**src/rtl/demux_1x8_stream_if.sv**
```systemverilog
// Valid/ready bundle for the 1-to-N stream demultiplexer: one input stream with
// a destination select, and NUM_OUT output streams.
interface demux_1x8_stream_if #(
  parameter int DATA_WIDTH = 32,
  parameter int NUM_OUT    = 8
);
  localparam int SEL_WIDTH = $clog2(NUM_OUT);

  logic                  s_valid;
  logic                  s_ready;
  logic [DATA_WIDTH-1:0] s_data;
  logic [SEL_WIDTH-1:0]  s_sel;
  logic [NUM_OUT-1:0]    m_valid;
  logic [NUM_OUT-1:0]    m_ready;
  logic [DATA_WIDTH-1:0] m_data [NUM_OUT];

  // Producer/consumer side (drives s_*, m_ready)
  modport master (
    output s_valid, s_data, s_sel, m_ready,
    input  s_ready, m_valid, m_data
  );

  // Demultiplexer side
  modport slave (
    input  s_valid, s_data, s_sel, m_ready,
    output s_ready, m_valid, m_data
  );
endinterface

```
**src/rtl/demux_1x8_stream.sv**
```systemverilog
// Registered 1-to-NUM_OUT stream demultiplexer with a one-beat skid buffer.
// Beats leave strictly in arrival order; a stalled port blocks all others.
module demux_1x8_stream #(
  parameter int DATA_WIDTH = 32,
  parameter int NUM_OUT    = 8
) (
  input  logic               clk,
  input  logic               rst_n,
  demux_1x8_stream_if.slave  bus
);
  localparam int SEL_WIDTH = $clog2(NUM_OUT);

  typedef enum logic [1:0] {
    ST_EMPTY = 2'd0,
    ST_BUSY  = 2'd1,
    ST_FULL  = 2'd2
  } state_t;

  state_t                state_q, state_d;
  logic [DATA_WIDTH-1:0] main_data_q, main_data_d;
  logic [SEL_WIDTH-1:0]  main_sel_q, main_sel_d;
  logic [DATA_WIDTH-1:0] skid_data_q, skid_data_d;
  logic [SEL_WIDTH-1:0]  skid_sel_q, skid_sel_d;

  logic                  main_valid;
  logic                  in_fire;
  logic                  out_fire;
  logic [NUM_OUT-1:0]    port_hit;

  // s_ready and main_valid decode straight from the state flop, so no input
  // can reach them combinationally.
  assign main_valid  = (state_q != ST_EMPTY);
  assign bus.s_ready = (state_q != ST_FULL);
  assign in_fire     = bus.s_valid & (state_q != ST_FULL);
  assign out_fire    = main_valid & bus.m_ready[main_sel_q];

  always_comb begin
    state_d     = state_q;
    main_data_d = main_data_q;
    main_sel_d  = main_sel_q;
    skid_data_d = skid_data_q;
    skid_sel_d  = skid_sel_q;
    case (state_q)
      ST_EMPTY: begin
        if (in_fire) begin
          main_data_d = bus.s_data;
          main_sel_d  = bus.s_sel;
          state_d     = ST_BUSY;
        end
      end
      ST_BUSY: begin
        if (in_fire && out_fire) begin
          main_data_d = bus.s_data;
          main_sel_d  = bus.s_sel;
        end else if (in_fire) begin
          skid_data_d = bus.s_data;
          skid_sel_d  = bus.s_sel;
          state_d     = ST_FULL;
        end else if (out_fire) begin
          state_d     = ST_EMPTY;
        end
      end
      ST_FULL: begin
        if (out_fire) begin
          main_data_d = skid_data_q;
          main_sel_d  = skid_sel_q;
          state_d     = ST_BUSY;
        end
      end
      default: begin
        state_d = ST_EMPTY;
      end
    endcase
  end

  always_ff @(posedge clk) begin
    if (!rst_n) begin
      state_q     <= ST_EMPTY;
      main_data_q <= '0;
      main_sel_q  <= '0;
      skid_data_q <= '0;
      skid_sel_q  <= '0;
    end else begin
      state_q     <= state_d;
      main_data_q <= main_data_d;
      main_sel_q  <= main_sel_d;
      skid_data_q <= skid_data_d;
      skid_sel_q  <= skid_sel_d;
    end
  end

  // Idle ports present all-zero data rather than a copy of the head beat.
  for (genvar gi = 0; gi < NUM_OUT; gi++) begin : g_port
    assign port_hit[gi]    = main_valid & (main_sel_q == SEL_WIDTH'(gi));
    assign bus.m_valid[gi] = port_hit[gi];
    assign bus.m_data[gi]  = port_hit[gi] ? main_data_q : '0;
  end

endmodule

```
**src/flat_wrapper.sv**
```systemverilog
// flat-port wrapper written by rule: the top's interface ports become plain ports
module demux_1x8_stream_flat 
#(
  parameter int DATA_WIDTH = 32,
  parameter int NUM_OUT    = 8
)
  (clk, rst_n, bus_s_valid, bus_s_data, bus_s_sel, bus_m_ready, bus_s_ready, bus_m_valid, bus_m_data);
  demux_1x8_stream_if #(.DATA_WIDTH(DATA_WIDTH), .NUM_OUT(NUM_OUT)) bus_i ();
  input  logic clk;
  input  logic rst_n;
  input wire logic [$bits(bus_i.s_valid)-1:0] bus_s_valid;
  input wire logic [$bits(bus_i.s_data)-1:0] bus_s_data;
  input wire logic [$bits(bus_i.s_sel)-1:0] bus_s_sel;
  input wire logic [$bits(bus_i.m_ready)-1:0] bus_m_ready;
  output wire logic [$bits(bus_i.s_ready)-1:0] bus_s_ready;
  output wire logic [$bits(bus_i.m_valid)-1:0] bus_m_valid;
  output wire logic [$bits(bus_i.m_data)-1:0] bus_m_data;
  assign bus_i.s_valid = bus_s_valid;
  assign bus_i.s_data = bus_s_data;
  assign bus_i.s_sel = bus_s_sel;
  assign bus_i.m_ready = bus_m_ready;
  assign bus_s_ready = bus_i.s_ready;
  assign bus_m_valid = bus_i.m_valid;
  assign bus_m_data = {>>{bus_i.m_data}};
  demux_1x8_stream #(.DATA_WIDTH(DATA_WIDTH), .NUM_OUT(NUM_OUT)) u_core (.clk(clk), .rst_n(rst_n), .bus(bus_i));
endmodule
```
**config.mk**
```make
export PLATFORM = ihp-sg13g2
export DESIGN_NAME = demux_1x8_stream_flat
export DESIGN_NICKNAME = d
export VERILOG_FILES = /design/src/rtl/demux_1x8_stream_if.sv /design/src/rtl/demux_1x8_stream.sv /design/src/flat_wrapper.sv
export SDC_FILE = /design/constraint.sdc
export NUM_CORES = 1
export LEC_CHECK = 0
export BUFFER_PORTS_ARGS = -buffer_cell sg13g2_buf_2
export CORE_ASPECT_RATIO = 1.25
export CORE_MARGIN = 25
export CORE_UTILIZATION = 52
export CTS_CLUSTER_SIZE = 5
export DETAILED_ROUTE_END_ITERATION = 16
export GPL_ROUTABILITY_DRIVEN = 0
export HOLD_SLACK_MARGIN = 0.02
export PLACE_DENSITY = 0.89
export SLEW_MARGIN = 25
export SYNTH_ARGS = -nofsm -noshare
export SYNTH_HDL_FRONTEND = slang
export SYNTH_SLANG_ARGS = --single-unit
```
**constraint.sdc**
```tcl
create_clock -name clk -period 1.3 [get_ports clk]
set_input_delay 0 -clock clk [delete_from_list [all_inputs] [get_ports clk]]
set_output_delay 0 -clock clk [all_outputs]
set_load 0.02 [all_outputs]
```
## Yosys cells after proc, flatten, opt, wreduce, memory -nomap -nowiden

Cells that the tools add are included.

- Equality and inequality tests: 15
- Magnitude comparators: 1
- Mux-type cells: 24
- Reductions and logical operators: 8
- Bitwise operators: 11

Operators with widths:

| operator | number |
|---|---|
| 32-bit two-way mux | 11 |
| 32-bit case mux with 3 select lines | 1 |
| 3-bit equality test (second input constant) | 4 |
| 1-bit AND | 10 |
| 2-bit two-way mux | 5 |
| 3-bit two-way mux | 3 |
| 3-bit case mux with 3 select lines | 1 |
| 4-bit AND reduction | 2 |
| 3-bit by 2-bit equality test with 1-bit output (second input constant) | 2 |
| 2-bit by 1-bit != test with 1-bit output (second input constant) | 3 |
| 2-bit case mux with 3 select lines | 1 |
| 3-bit by 4-bit less-than comparator with 1-bit output (second input constant) | 1 |
| 2-bit != test (second input constant) | 2 |
| 1-bit binary-select mux with 3-bit select | 1 |
| 3-bit by 1-bit equality test with 1-bit output (second input constant) | 1 |
| 3-bit logical NOT | 1 |
| 3-bit by 1-bit != test with 1-bit output (second input constant) | 1 |
| 3-bit AND reduction | 1 |
| 3-bit nonzero test | 1 |
| 2-bit by 1-bit equality test with 1-bit output (second input constant) | 1 |
| 2-bit equality test (second input constant) | 1 |
| 2-bit logical NOT | 1 |
| 2-bit nonzero test | 1 |
| 1-bit logical AND | 1 |
| 2 further kinds | 2 |

- Word-level logic and storage cells: 64
- Register bits after elaboration: 72
- Input port bits: 46

## Depth between registers and ports, before layout

Gate-level depths: netlist of run 1.

- Word-level depth: 7
- Depth in mapped cells: 9

## Worst setup path after synthesis of run 1

No wires, ideal clock.

- Kind: register -> register
- From: register u_core.main_sel_q[1]
- To: register u_core.skid_data_q[0]
- Path slack: 118 ps
- Stages on the path, launching flop included: 9
- Data arrival time: 1055 ps
- Period minus slack after synthesis: 1182 ps
- Cell sequence: dfrbpq_1 buf_8 mux4_1 mux2_1 buf_4 or2_1 buf_8 buf_8 o21ai_1

- Longest elaborated chain between the ends: 6

Ends and longest elaborated chain:

| item | line | text |
|---|---|---|
| from (decl) | demux_1x8_stream.sv:21 | `logic [SEL_WIDTH-1:0] main_sel_q, main_sel_d;` |
| from (signal assigned) | demux_1x8_stream.sv:86 | `main_sel_q <= main_sel_d;` |
| 1-bit binary-select mux with 3-bit select | demux_1x8_stream.sv:35 | `assign out_fire = main_valid & bus.m_ready[main_sel_q];` |
| 1-bit two-way mux (implied by the code) | demux_1x8_stream.sv:35 |  |
| 1-bit AND | demux_1x8_stream.sv:35 |  |
| 1-bit logical AND | demux_1x8_stream.sv:52 | `if (in_fire && out_fire) begin` |
| 1-bit NOT (no source line) | - |  |
| 3-bit AND reduction (no source line) | - |  |
| to (signal assigned) | demux_1x8_stream.sv:87 | `skid_data_q <= skid_data_d;` |
| to (decl) | demux_1x8_stream.sv:22 | `logic [DATA_WIDTH-1:0] skid_data_q, skid_data_d;` |

No other way between the ends. The select of a mux whose other input is x is not followed.
A chain may end at the register's enable or synchronous reset.

## Worst setup path after layout of run 1

- From: register u_core.main_sel_q[0]
- To: register u_core.main_data_q[24]

- Longest elaborated chain between the ends: 6
- Elaborated cells between the ends (all ways): 7

Ends and longest elaborated chain:

| item | line | text |
|---|---|---|
| 1-bit binary-select mux with 3-bit select (*) | demux_1x8_stream.sv:35 |  |
| 1-bit two-way mux (implied by the code) (*) | demux_1x8_stream.sv:35 |  |
| 1-bit AND (*) | demux_1x8_stream.sv:35 |  |
| 1-bit logical AND | demux_1x8_stream.sv:52 |  |
| 2-bit by 1-bit != test with 1-bit output (no source line) | - |  |
| 4-bit AND reduction (no source line) (*) | - |  |
| to (signal assigned) | demux_1x8_stream.sv:85 | `main_data_q <= main_data_d;` |
| to (decl) | demux_1x8_stream.sv:20 | `logic [DATA_WIDTH-1:0] main_data_q, main_data_d;` |

Every way passes the cells marked *; elsewhere a longest branch is shown, timed or not. The select of a mux whose other input is x is not followed.

==> out/metrics.csv, run 1 <==
metric,value,unit
status,"complete, but fails checks",
failing checks,"max-fanout violations, negative setup slack",
mux cell area share after synthesis,0.00748,
Clock Sinks,72,
Critical Path Slowest Stage Cell,a221oi_1,
Total Nets Final,1608,
crit-path cells,buf_2 > mux4_1 > nand3_1 > buf_8 > buf_2 > buf_8 > a221oi_1 > or3_1,
Critical Path Start Type,register,
fin crit period,1520,ps
Worst Clk Skew,5.06,ps
crit path kind,reg2reg,
Yosys cell types,28,
Mapped Cells,1038,
top-area cell type share of the netlist area,0.280,
WL Metal4,13.8,mm
core footprint,0.0236,mm²
Power Dens Cells,497,mW/mm²
RR Startpoint,u_core.main_sel_q[0]$_SDFFE_PN0P_,
ant diodes,0,
Worst-path clk slew,30,ps
Num CTS Buffers,17,
largest net degree at the start of global routing,17,
post-synthesis compound-gate area fraction,0.151,
most frequent cells in the layout,"265 x buf_2, 163 x and2_1, 146 x buf_8",
clk buf depth,2,
DR WL/cell,44.1,µm
Skew-Pair Late Insertion Delay,300,ps
Tap Count,0,
H-Tree Depth,4,
CTS tree,done,
Metal2 Wirelength,26.2,mm
Post-Syn Area,0.0126,mm²
largest family of logic cells by synthesized area,simple AND/OR/NAND/NOR gates,
port bufs,310,
total gr overflow,0,
worst-path fanout max,8,
final wirelength,69.1,mm
max-slew violation count,0,
"Top FF cell, synth",dfrbpq_1,
vias after detailed routing,12100,
I/O pins,311,
Initial Utilization,0.535,
worst reg2reg path depth,8,
Metal3 routed WL,28.0,mm
synth top area cells,"dfrbpq_1 28%, and2_1 14%, nand2_1 6.9%",
pin slew with the least headroom to its limit,314,ps
# setup viols final,288,
Leak,490,nW
dpl ws,-15.0,ps
Root Buffer,buf_8,
Final Hold Fails,0,
"Seq/Total Area, Yosys",0.280,
Worst Path Buf+Inv,4,
CP arrival,1700,ps
layout cell share with drive strength beyond 1,0.356,
reg2reg end,u_core.main_data_q[24]$_SDFFE_PN0P_,
register bit total from synthesis,72,
"most common cell after layout, fill and taps aside",buf_2,
CP peak stage delay,280,ps
vias in the first global route,9160,
"Avg Cell Area, Syn",12.2,µm²
Max rail drop VDD,0.0142,V
fin crit share,1.17,
WHS Path Cells,4,
kind of end point of the critical path,register,
Vias/cell,7.70,
initial antenna violation count,0,
dpl hpwl,35.5,mm
Ys Warns,1,
remaining antenna violation count,0,
min-delay worst type,in2reg,
row count,45,
xor/xnor share of the synthesized area,0,
chip width,189,µm
sink of the worst hold path,u_core.skid_sel_q[0]$_SDFFE_PN0P_,
relative slew slack,0.875,
Vert. Die Dim,224,µm
hold_sp,bus_s_sel[0],
r2r setup slk,-220,ps
# DRC,0,
gr usage total,0.148,
max-fanout violation count,1,
final setup margin,-225,ps
RSZ-0062 raised after global routing,yes,
Worst path top cell family by delay,buffers and inverters,
global-route wire length before repair,71.2,mm
worst-case hold slack,280,ps
most area-hungry cell type in the Yosys netlist,dfrbpq_1,
max cap viols,0,
simple-gate area share of the yosys netlist,0.438,
Area Growth Syn to Fin,66.5,%
max frequency,656,MHz
worst path required time,1470,ps
Pre-antenna DRT Iters,5,
Die ar.,0.0424,mm²
DR iter-0 viols,1863,
[metal layers]
layer	GRT usage	part of all wire	up-vias
Metal2	0.378	0.38	5624
Metal3	0.224	0.41	1758
Metal4	0.00692	0.20	153
Metal5	0	0.016	-
Metal1	-	-	4546
[cell type report]
cell class / count / area (µm²)
tie: 72 / 523
clock inverter: 8 / 43.5
sequential: 72 / 3540
clock buffer: 17 / 749
inverter: 38 / 212
multi-input combinational: 774 / 7940
timing repair buffer: 587 / 8010
fill: 405 / 2580
[worst max-delay path by stage]
stage / from / endpoint / slack [ps] / cells past startpoint
4_1_cts: u_core.state_q[0]$_SDFFE_PN0P_ / bus_m_data[55] / -0.8 / 7
3_3_place_gp: u_core.main_sel_q[1]$_SDFFE_PN0P_ / u_core.skid_data_q[19]$_SDFFE_PN0P_ / 60 / 6
6_report: u_core.main_sel_q[0]$_SDFFE_PN0P_ / u_core.main_data_q[24]$_SDFFE_PN0P_ / -220 / 8
2_1_floorplan: u_core.main_sel_q[1]$_SDFFE_PN0P_ / u_core.skid_data_q[0]$_SDFFE_PN0P_ / 120 / 8
5_1_grt: u_core.main_sel_q[1]$_SDFFE_PN0P_ / bus_m_data[134] / -230 / 7
3_5_place_dp: u_core.main_sel_q[1]$_SDFFE_PN0P_ / u_core.skid_data_q[4]$_SDFFE_PN0P_ / -10 / 5
[stage by stage]
step                cell area [µm²]  cells  setup TNS, ps  power [mW]   util
finish                        21000   1568         -19700        10.5  0.891
global placement              16300   1469              0        5.99  0.691
floorplan                     13100   1109              0        5.32      -
CTS                           18400   1546          -2.02        9.04  0.780
global route                  21000   1568         -37150        10.6  0.891
detailed placement            16300   1469          -27.7        6.07  0.691
[where the power goes]
part / switching, mW / internal [mW] / total (mW)
Combinational: 2.11 / 1.71 / 3.82
Clock: 0.913 / 1.86 / 2.77
Sequential: 0.436 / 3.43 / 3.86
Total: 3.46 / 6.99 / 10.5
[synth_stat cells, types with 30 or more instances]
cell	n
nand2b_1	33
a21o_1	32
buf_1	106
a21oi_1	36
nand3_1	32
or3_1	35
nand3b_1	32
o21ai_1	72
inv_1	38
nor3_1	96
buf_2	30
nor4_1	36
nand2_1	120
a221oi_1	36
dfrbpq_1	72
and2_1	196
[cells by family (layout without fill, tap and decap cells)]
group | count (synthesis) | in the layout
mux | 3 | 3
simple gates | 595 | 595
other cells | 1 | 72
buf+inv | 191 | 650
compound gates | 176 | 176
flops | 72 | 72
[worst reg2reg max path: cells and delay by family (launching register included)]
| family | cells | stage delay [ps] |
|---|---|---|
| buffers and inverters | 4 | 440 |
| and+or+nand+nor | 2 | 320 |
| AOI/OAI and AO/OA | 1 | 290 |
| DFF | 1 | 200 |
| muxes | 1 | 160 |
[flip-flops by register name, summed over array words and instances, names as in the netlist]
name / cells
u_core.main_sel_q: 3
u_core.state_q: 2
u_core.main_data_q: 32
u_core.skid_data_q: 32
u_core.skid_sel_q: 3
[what timing repair did]
action                     in CTS  in global routing
setup buffers                  15                 29
hold buffers                   37                  0
pin swaps                       4                 60
gates resized for setup        95                307
setup endpoints to repair     274                306
hold endpoints to repair       36                  0
(Power assumes the default switching activity.)
==> run 2, diff against run 1 <==
clock period = 1.7 ns   (was 1.3 ns; I/O delays follow)
==> out/metrics.csv, run 2 (synthesis results as in run 1) <==
metric,value,unit,change
pin slew with the least headroom to its limit,267,ps,was 314 ps
worst path required time,1860,ps,was 1470 ps
registers with the most flip-flops,"u_core.main_data_q x32, u_core.skid_data_q x32",,unchanged
Final Hold Fails,0,,unchanged
DR iter-0 viols,755,,was 1863
initial antenna violation count,0,,unchanged
DR WL/cell,29.4,µm,was 44.1 µm
Num CTS Buffers,17,,unchanged
combinational power share,0.273,,was 0.365
Cells after DPL,1438,,was 1469
Vert. Die Dim,224,µm,unchanged
status,"complete, but fails checks",,unchanged
RSZ-0062 raised after global routing,no,,was yes
Int Pwr,4.76,mW,was 6.99 mW
core footprint,0.0236,mm²,unchanged
Max rail drop VDD,0.00770,V,was 0.0142 V
relative slew slack,0.893,,was 0.875
fin crit period,1610,ps,was 1520 ps
max-fanout violation count,1,,unchanged
CP peak stage delay,330,ps,was 280 ps
Non-Filler Instances,1505,,was 1568
Setup crit end,u_core.skid_data_q[20]$_SDFFE_PN0P_,,was u_core.main_data_q[24]$_SDFFE_PN0P_
port bufs,310,,unchanged
r2r setup slk,90,ps,was -220 ps
Power Dens Cells,388,mW/mm²,was 497 mW/mm²
global-route wire length before repair,64.7,mm,was 71.2 mm
"Design Area, Final",0.0174,mm²,was 0.0210 mm²
GR Layer Usage Metal3,0.210,,was 0.224
Worst Clk Skew,5.56,ps,was 5.06 ps
Seq pwr share,0.426,,was 0.370
reg2reg end,u_core.skid_data_q[20]$_SDFFE_PN0P_,,was u_core.main_data_q[24]$_SDFFE_PN0P_
sw frac,0.297,,was 0.331
row count,45,,unchanged
Clock power frac,0.302,,was 0.265
clk buf depth,2,,unchanged
failing checks,max-fanout violations,,"was max-fanout violations, negative setup slack"
Leak,521,nW,was 490 nW
CP arrival,1770,ps,was 1700 ps
largest net degree at the start of global routing,17,,unchanged
Skew-Pair Late Insertion Delay,300,ps,about the same
GRT Metal4 Usage,0.0101,,was 0.00692
gr usage total,0.134,,was 0.148
crit path kind,reg2reg,,unchanged
dpl hpwl,34.8,mm,was 35.5 mm
Worst path top cell family by delay,multiplexers,,was buffers and inverters
max cap viols,0,,unchanged
crit-path cells,mux4_1 > mux2_2 > or2_2 > buf_2 > buf_1 > o21ai_1,,was buf_2 > mux4_1 > nand3_1 > buf_8 > buf_2 > buf_8 > a221oi_1 > or3_1
Worst Path Buf+Inv,2,,was 4
hold_sp,bus_s_valid,,was bus_s_sel[0]
setup TNS,0,ps,was -19700 ps
"most common cell after layout, fill and taps aside",buf_2,,unchanged
min-delay worst type,in2reg,,unchanged
Vias/cell,6.22,,was 7.70
Area Growth Syn to Fin,38.0,%,was 66.5%
Die ar.,0.0424,mm²,unchanged
kind of end point of the critical path,register,,unchanged
"Most Used Layer, Global Route",Metal2,,unchanged
Clock Sinks,72,,unchanged
total net switching power,2.01,mW,was 3.46 mW
Worst-path clk slew,30,ps,about the same
Levels on crit path,6,,was 8
worst-path fanout max,8,,unchanged
remaining antenna violation count,0,,unchanged
Critical Path Start Type,register,,unchanged
total gr overflow,0,,unchanged
I/O pins,311,,unchanged
RR Startpoint,u_core.main_sel_q[1]$_SDFFE_PN0P_,,was u_core.main_sel_q[0]$_SDFFE_PN0P_
ant diodes,0,,unchanged
vias after detailed routing,9362,,was 12100
DP Area,0.0159,mm²,was 0.0163 mm²
Crit. Startpoint,u_core.main_sel_q[1]$_SDFFE_PN0P_,,was u_core.main_sel_q[0]$_SDFFE_PN0P_
Total Nets Final,1545,,was 1608
# DRC,0,,unchanged
max-slew violation count,0,,unchanged
chip width,189,µm,unchanged
fin crit share,0.950,,was 1.17
H-Tree Depth,4,,unchanged
worst reg2reg path depth,6,,was 8
Critical Path Slowest Stage Cell,mux4_1,,was a221oi_1
Pre-antenna DRT Iters,4,,was 5
layout cell share with drive strength beyond 1,0.240,,was 0.356
most frequent cells in the layout,"326 x buf_2, 196 x and2_1, 156 x buf_1",,"was 265 x buf_2, 163 x and2_1, 146 x buf_8"
max frequency,619,MHz,was 656 MHz
Root Buffer,buf_8,,unchanged
final wirelength,44.3,mm,was 69.1 mm
grt Metal2 use,0.330,,was 0.378
# setup viols final,0,,was 288
CTS tree,done,,unchanged
Tap Count,0,,unchanged
Initial Utilization,0.535,,unchanged
vias in the first global route,8596,,was 9160
## run 2: cell count changes in the layout (fill, tap and decap cells not counted), moves of 9 or more
| cell | delta |
|---|---|
| buf_8 | -140 |
| buf_2 | +61 |
| buf_1 | +56 |
| and2_1 | +33 |
| and2_2 | -33 |
| buf_4 | -30 |
| nor3_1 | +18 |
| nor3_2 | -18 |
| nor4_1 | +17 |
| nor4_2 | -17 |
| buf_16 | -9 |
## run 2: worst register-to-register path, stage delays in order (launching register included)
cell and delay, ps:
dfrbpq_1 260, mux4_1 330, mux2_2 220, or2_2 210, buf_2 150, buf_1 170, o21ai_1 140
## run 2: per-layer routing
metal / wire length (µm) / part of all wire / vias up
Metal1: - / - / 4409
Metal2: 20300 / 0.46 / 4414
Metal3: 20300 / 0.46 / 532
Metal4: 3670 / 0.083 / 7
Metal5: 48 / 0.0011 / -
## run 2: power by group through the flow
stage                     Sequential (mW)  Clock (mW)  Combinational [mW]
after global placement               2.87           0                1.63
after CTS                            2.87        2.05                1.75
after detailed placement             2.88           0                1.67
after global routing                 2.91        2.11                1.99
final                                2.88        2.04                1.84
after floorplan                      2.66           0                1.41
## run 2: worst min path at each step
stage,endpoint,cells past startpoint
finish,u_core.state_q[0]$_SDFFE_PN0P_,4
global route,u_core.main_sel_q[2]$_SDFFE_PN0P_,5
CTS,u_core.state_q[0]$_SDFFE_PN0P_,4
detailed placement,u_core.skid_data_q[13]$_SDFFE_PN0P_,3
global placement,u_core.skid_data_q[22]$_SDFFE_PN0P_,3
floorplan,u_core.skid_data_q[0]$_SDFFE_PN0P_,2
## run 2: final cells by class
| class | instances | area, µm² |
|---|---|---|
| sequential | 72 | 3530 |
| clock inverter | 8 | 43.5 |
| multi-input combinational | 774 | 7550 |
| inverter | 38 | 207 |
| tie | 72 | 523 |
| fill | 1101 | 6190 |
| timing repair buffer | 524 | 4810 |
| clock buffer | 17 | 749 |
## run 2: metrics by stage
step | hold slack (ps) | utilization | power, mW | setup WS (ps)
2_1_floorplan | 105 | - | 4.07 | 518
3_3_place_gp | 193 | 0.674 | 4.50 | 284
3_5_place_dp | 195 | 0.674 | 4.55 | 198
4_1_cts | 157 | 0.734 | 6.66 | 9.21
5_1_grt | 201 | 0.738 | 7.01 | 6.18
6_report | 185 | 0.738 | 6.76 | 85.8
## run 2: timing repair
item / CTS / global route
hold endpoints to repair: 36 / 0
setup buffers: 3 / 3
endpoints found under the setup margin: 24 / 130
resized for setup: 0 / 14
hold buffers: 36 / 0
pin swaps: 2 / 2
==> run 3, diff against run 2 <==
BUFFER_PORTS_ARGS = -buffer_cell sg13g2_buf_4   (was -buffer_cell sg13g2_buf_2)
==> out/metrics.csv, run 3 (synthesis results as in run 1) <==
metric,value,unit,change
failing checks,max-fanout violations,,unchanged
CTS tree,done,,unchanged
total gr overflow,0,,unchanged
"Design Area, Final",0.0192,mm²,was 0.0174 mm²
Initial Utilization,0.535,,unchanged
relative slew slack,0.867,,was 0.893
Leak,465,nW,was 521 nW
Non-Filler Instances,1508,,was 1505
final wirelength,46.1,mm,was 44.3 mm
Design Power,6.86,mW,was 6.76 mW
vias after detailed routing,9161,,was 9362
DR WL/cell,30.5,µm,was 29.4 µm
row count,45,,unchanged
worst-path fanout max,8,,unchanged
crit-path cells,buf_2 > nand2_1 > buf_2 > buf_1 > buf_1 > nor3_1 > buf_4,,was mux4_1 > mux2_2 > or2_2 > buf_2 > buf_1 > o21ai_1
dpl hpwl,37.1,mm,was 34.8 mm
CP peak stage delay,240,ps,was 330 ps
fin util,0.813,,was 0.738
clk buf depth,2,,unchanged
Vert. Die Dim,224,µm,unchanged
Max rail drop VDD,0.0146,V,was 0.00770 V
DP Area,0.0177,mm²,was 0.0159 mm²
CP arrival,1600,ps,was 1770 ps
registers with the most flip-flops,"u_core.main_data_q x32, u_core.skid_data_q x32",,unchanged
ant diodes,0,,unchanged
I/O pins,311,,unchanged
most frequent cells in the layout,"314 x buf_4, 196 x and2_1, 150 x buf_1",,"was 326 x buf_2, 196 x and2_1, 156 x buf_1"
setup TNS,0,ps,unchanged
RR Startpoint,u_core.state_q[0]$_SDFFE_PN0P_,,was u_core.main_sel_q[1]$_SDFFE_PN0P_
Critical Path Start Type,register,,unchanged
Pre-antenna DRT Iters,7,,was 4
global-route wire length before repair,67.1,mm,was 64.7 mm
Tap Count,0,,unchanged
initial antenna violation count,0,,unchanged
worst path required time,1700,ps,was 1860 ps
Skew-Pair Late Insertion Delay,300,ps,about the same
Area Growth Syn to Fin,52.1,%,was 38.0%
final setup margin,95.9,ps,was 85.8 ps
FILL cells,964,,was 1101
vias in the first global route,8675,,was 8596
gr usage total,0.141,,was 0.134
max-slew violation count,0,,unchanged
max frequency,623,MHz,was 619 MHz
core footprint,0.0236,mm²,unchanged
min-delay worst type,in2reg,,unchanged
Vias/cell,6.07,,was 6.22
fin crit share,0.944,,was 0.950
Worst-path clk slew,30,ps,about the same
Root Buffer,buf_8,,unchanged
Critical Path Slowest Stage Cell,dfrbpq_1,,was mux4_1
max-fanout violation count,1,,unchanged
Total Nets Final,1548,,was 1545
H-Tree Depth,4,,unchanged
Cells after DPL,1438,,unchanged
remaining antenna violation count,0,,unchanged
"most common cell after layout, fill and taps aside",buf_4,,was buf_2
largest net degree at the start of global routing,17,,unchanged
Crit. Startpoint,u_core.main_sel_q[1]$_SDFFE_PN0P_,,unchanged
crit path kind,reg2out,,was reg2reg
Final Hold Fails,0,,unchanged
pin slew with the least headroom to its limit,333,ps,was 267 ps
# setup viols final,0,,unchanged
Die ar.,0.0424,mm²,unchanged
dpl ws,243,ps,was 198 ps
Clock Sinks,72,,unchanged
# DRC,0,,unchanged
Num CTS Buffers,17,,unchanged
port bufs,310,,unchanged
chip width,189,µm,unchanged
max cap viols,0,,unchanged
hold_sp,rst_n,,was bus_s_valid
DR iter-0 viols,752,,was 755
worst-case hold slack,47.3,ps,was 185 ps
Worst Clk Skew,5.43,ps,was 5.56 ps
kind of end point of the critical path,output port,,was register
layout cell share with drive strength beyond 1,0.243,,was 0.240
fin crit period,1600,ps,was 1610 ps
status,"complete, but fails checks",,unchanged
Power Dens Cells,358,mW/mm²,was 388 mW/mm²
## run 3: cell type report
class	instances	area [µm²]	area share
clock inverter	8	43.5	0.00227
timing repair buffer	527	6600	0.344
multi-input combinational	774	7540	0.393
inverter	38	207	0.0108
sequential	72	3530	0.184
clock buffer	17	749	0.0390
tie	72	523	0.0272
## run 3: path summary, 6_finish.rpt
path / depth (start not counted) / slack (ps) / endpoint
worst max-delay path: 7 / 100 / bus_m_data[32]
worst min-delay path: 4 / 50 / u_core.skid_data_q[27]$_SDFFE_PN0P_
worst max register to register: 7 / 120 / u_core.main_data_q[23]$_SDFFE_PN0P_
worst min register to register: 3 / 360 / u_core.skid_data_q[3]$_SDFFE_PN0P_
## run 3: critical path: cells and delay by family (launching register included)
family,cells,cell delay [ps]
buffers and inverters,5,780
and+or+nand+nor,2,290
DFF,1,240
## run 3: layer usage
layer / part of all wire / vias to the layer above / global-route usage / routed length, µm
Metal3: 0.46 / 445 / 0.226 / 21400
Metal1: - / 4424 / - / -
Metal4: 0.060 / 7 / 0.00837 / 2760
Metal2: 0.47 / 4285 / 0.340 / 21900
Metal5: 0.00096 / - / 0 / 44
## run 3: power by group
group	internal, mW	switching [mW]
sequential	2.62	0.271
clock	1.42	0.602
combinational	0.817	1.14
total	4.85	2.01
## run 3: what timing repair did
| action | in CTS | in global routing |
|---|---|---|
| pin swaps | 3 | 2 |
| gates cloned | 0 | 0 |
| resized for setup | 1 | 12 |
| hold buffers | 37 | 0 |
| setup endpoints to repair | 71 | 118 |
| setup buffers | 5 | 3 |
| endpoints found under the hold margin | 40 | 0 |
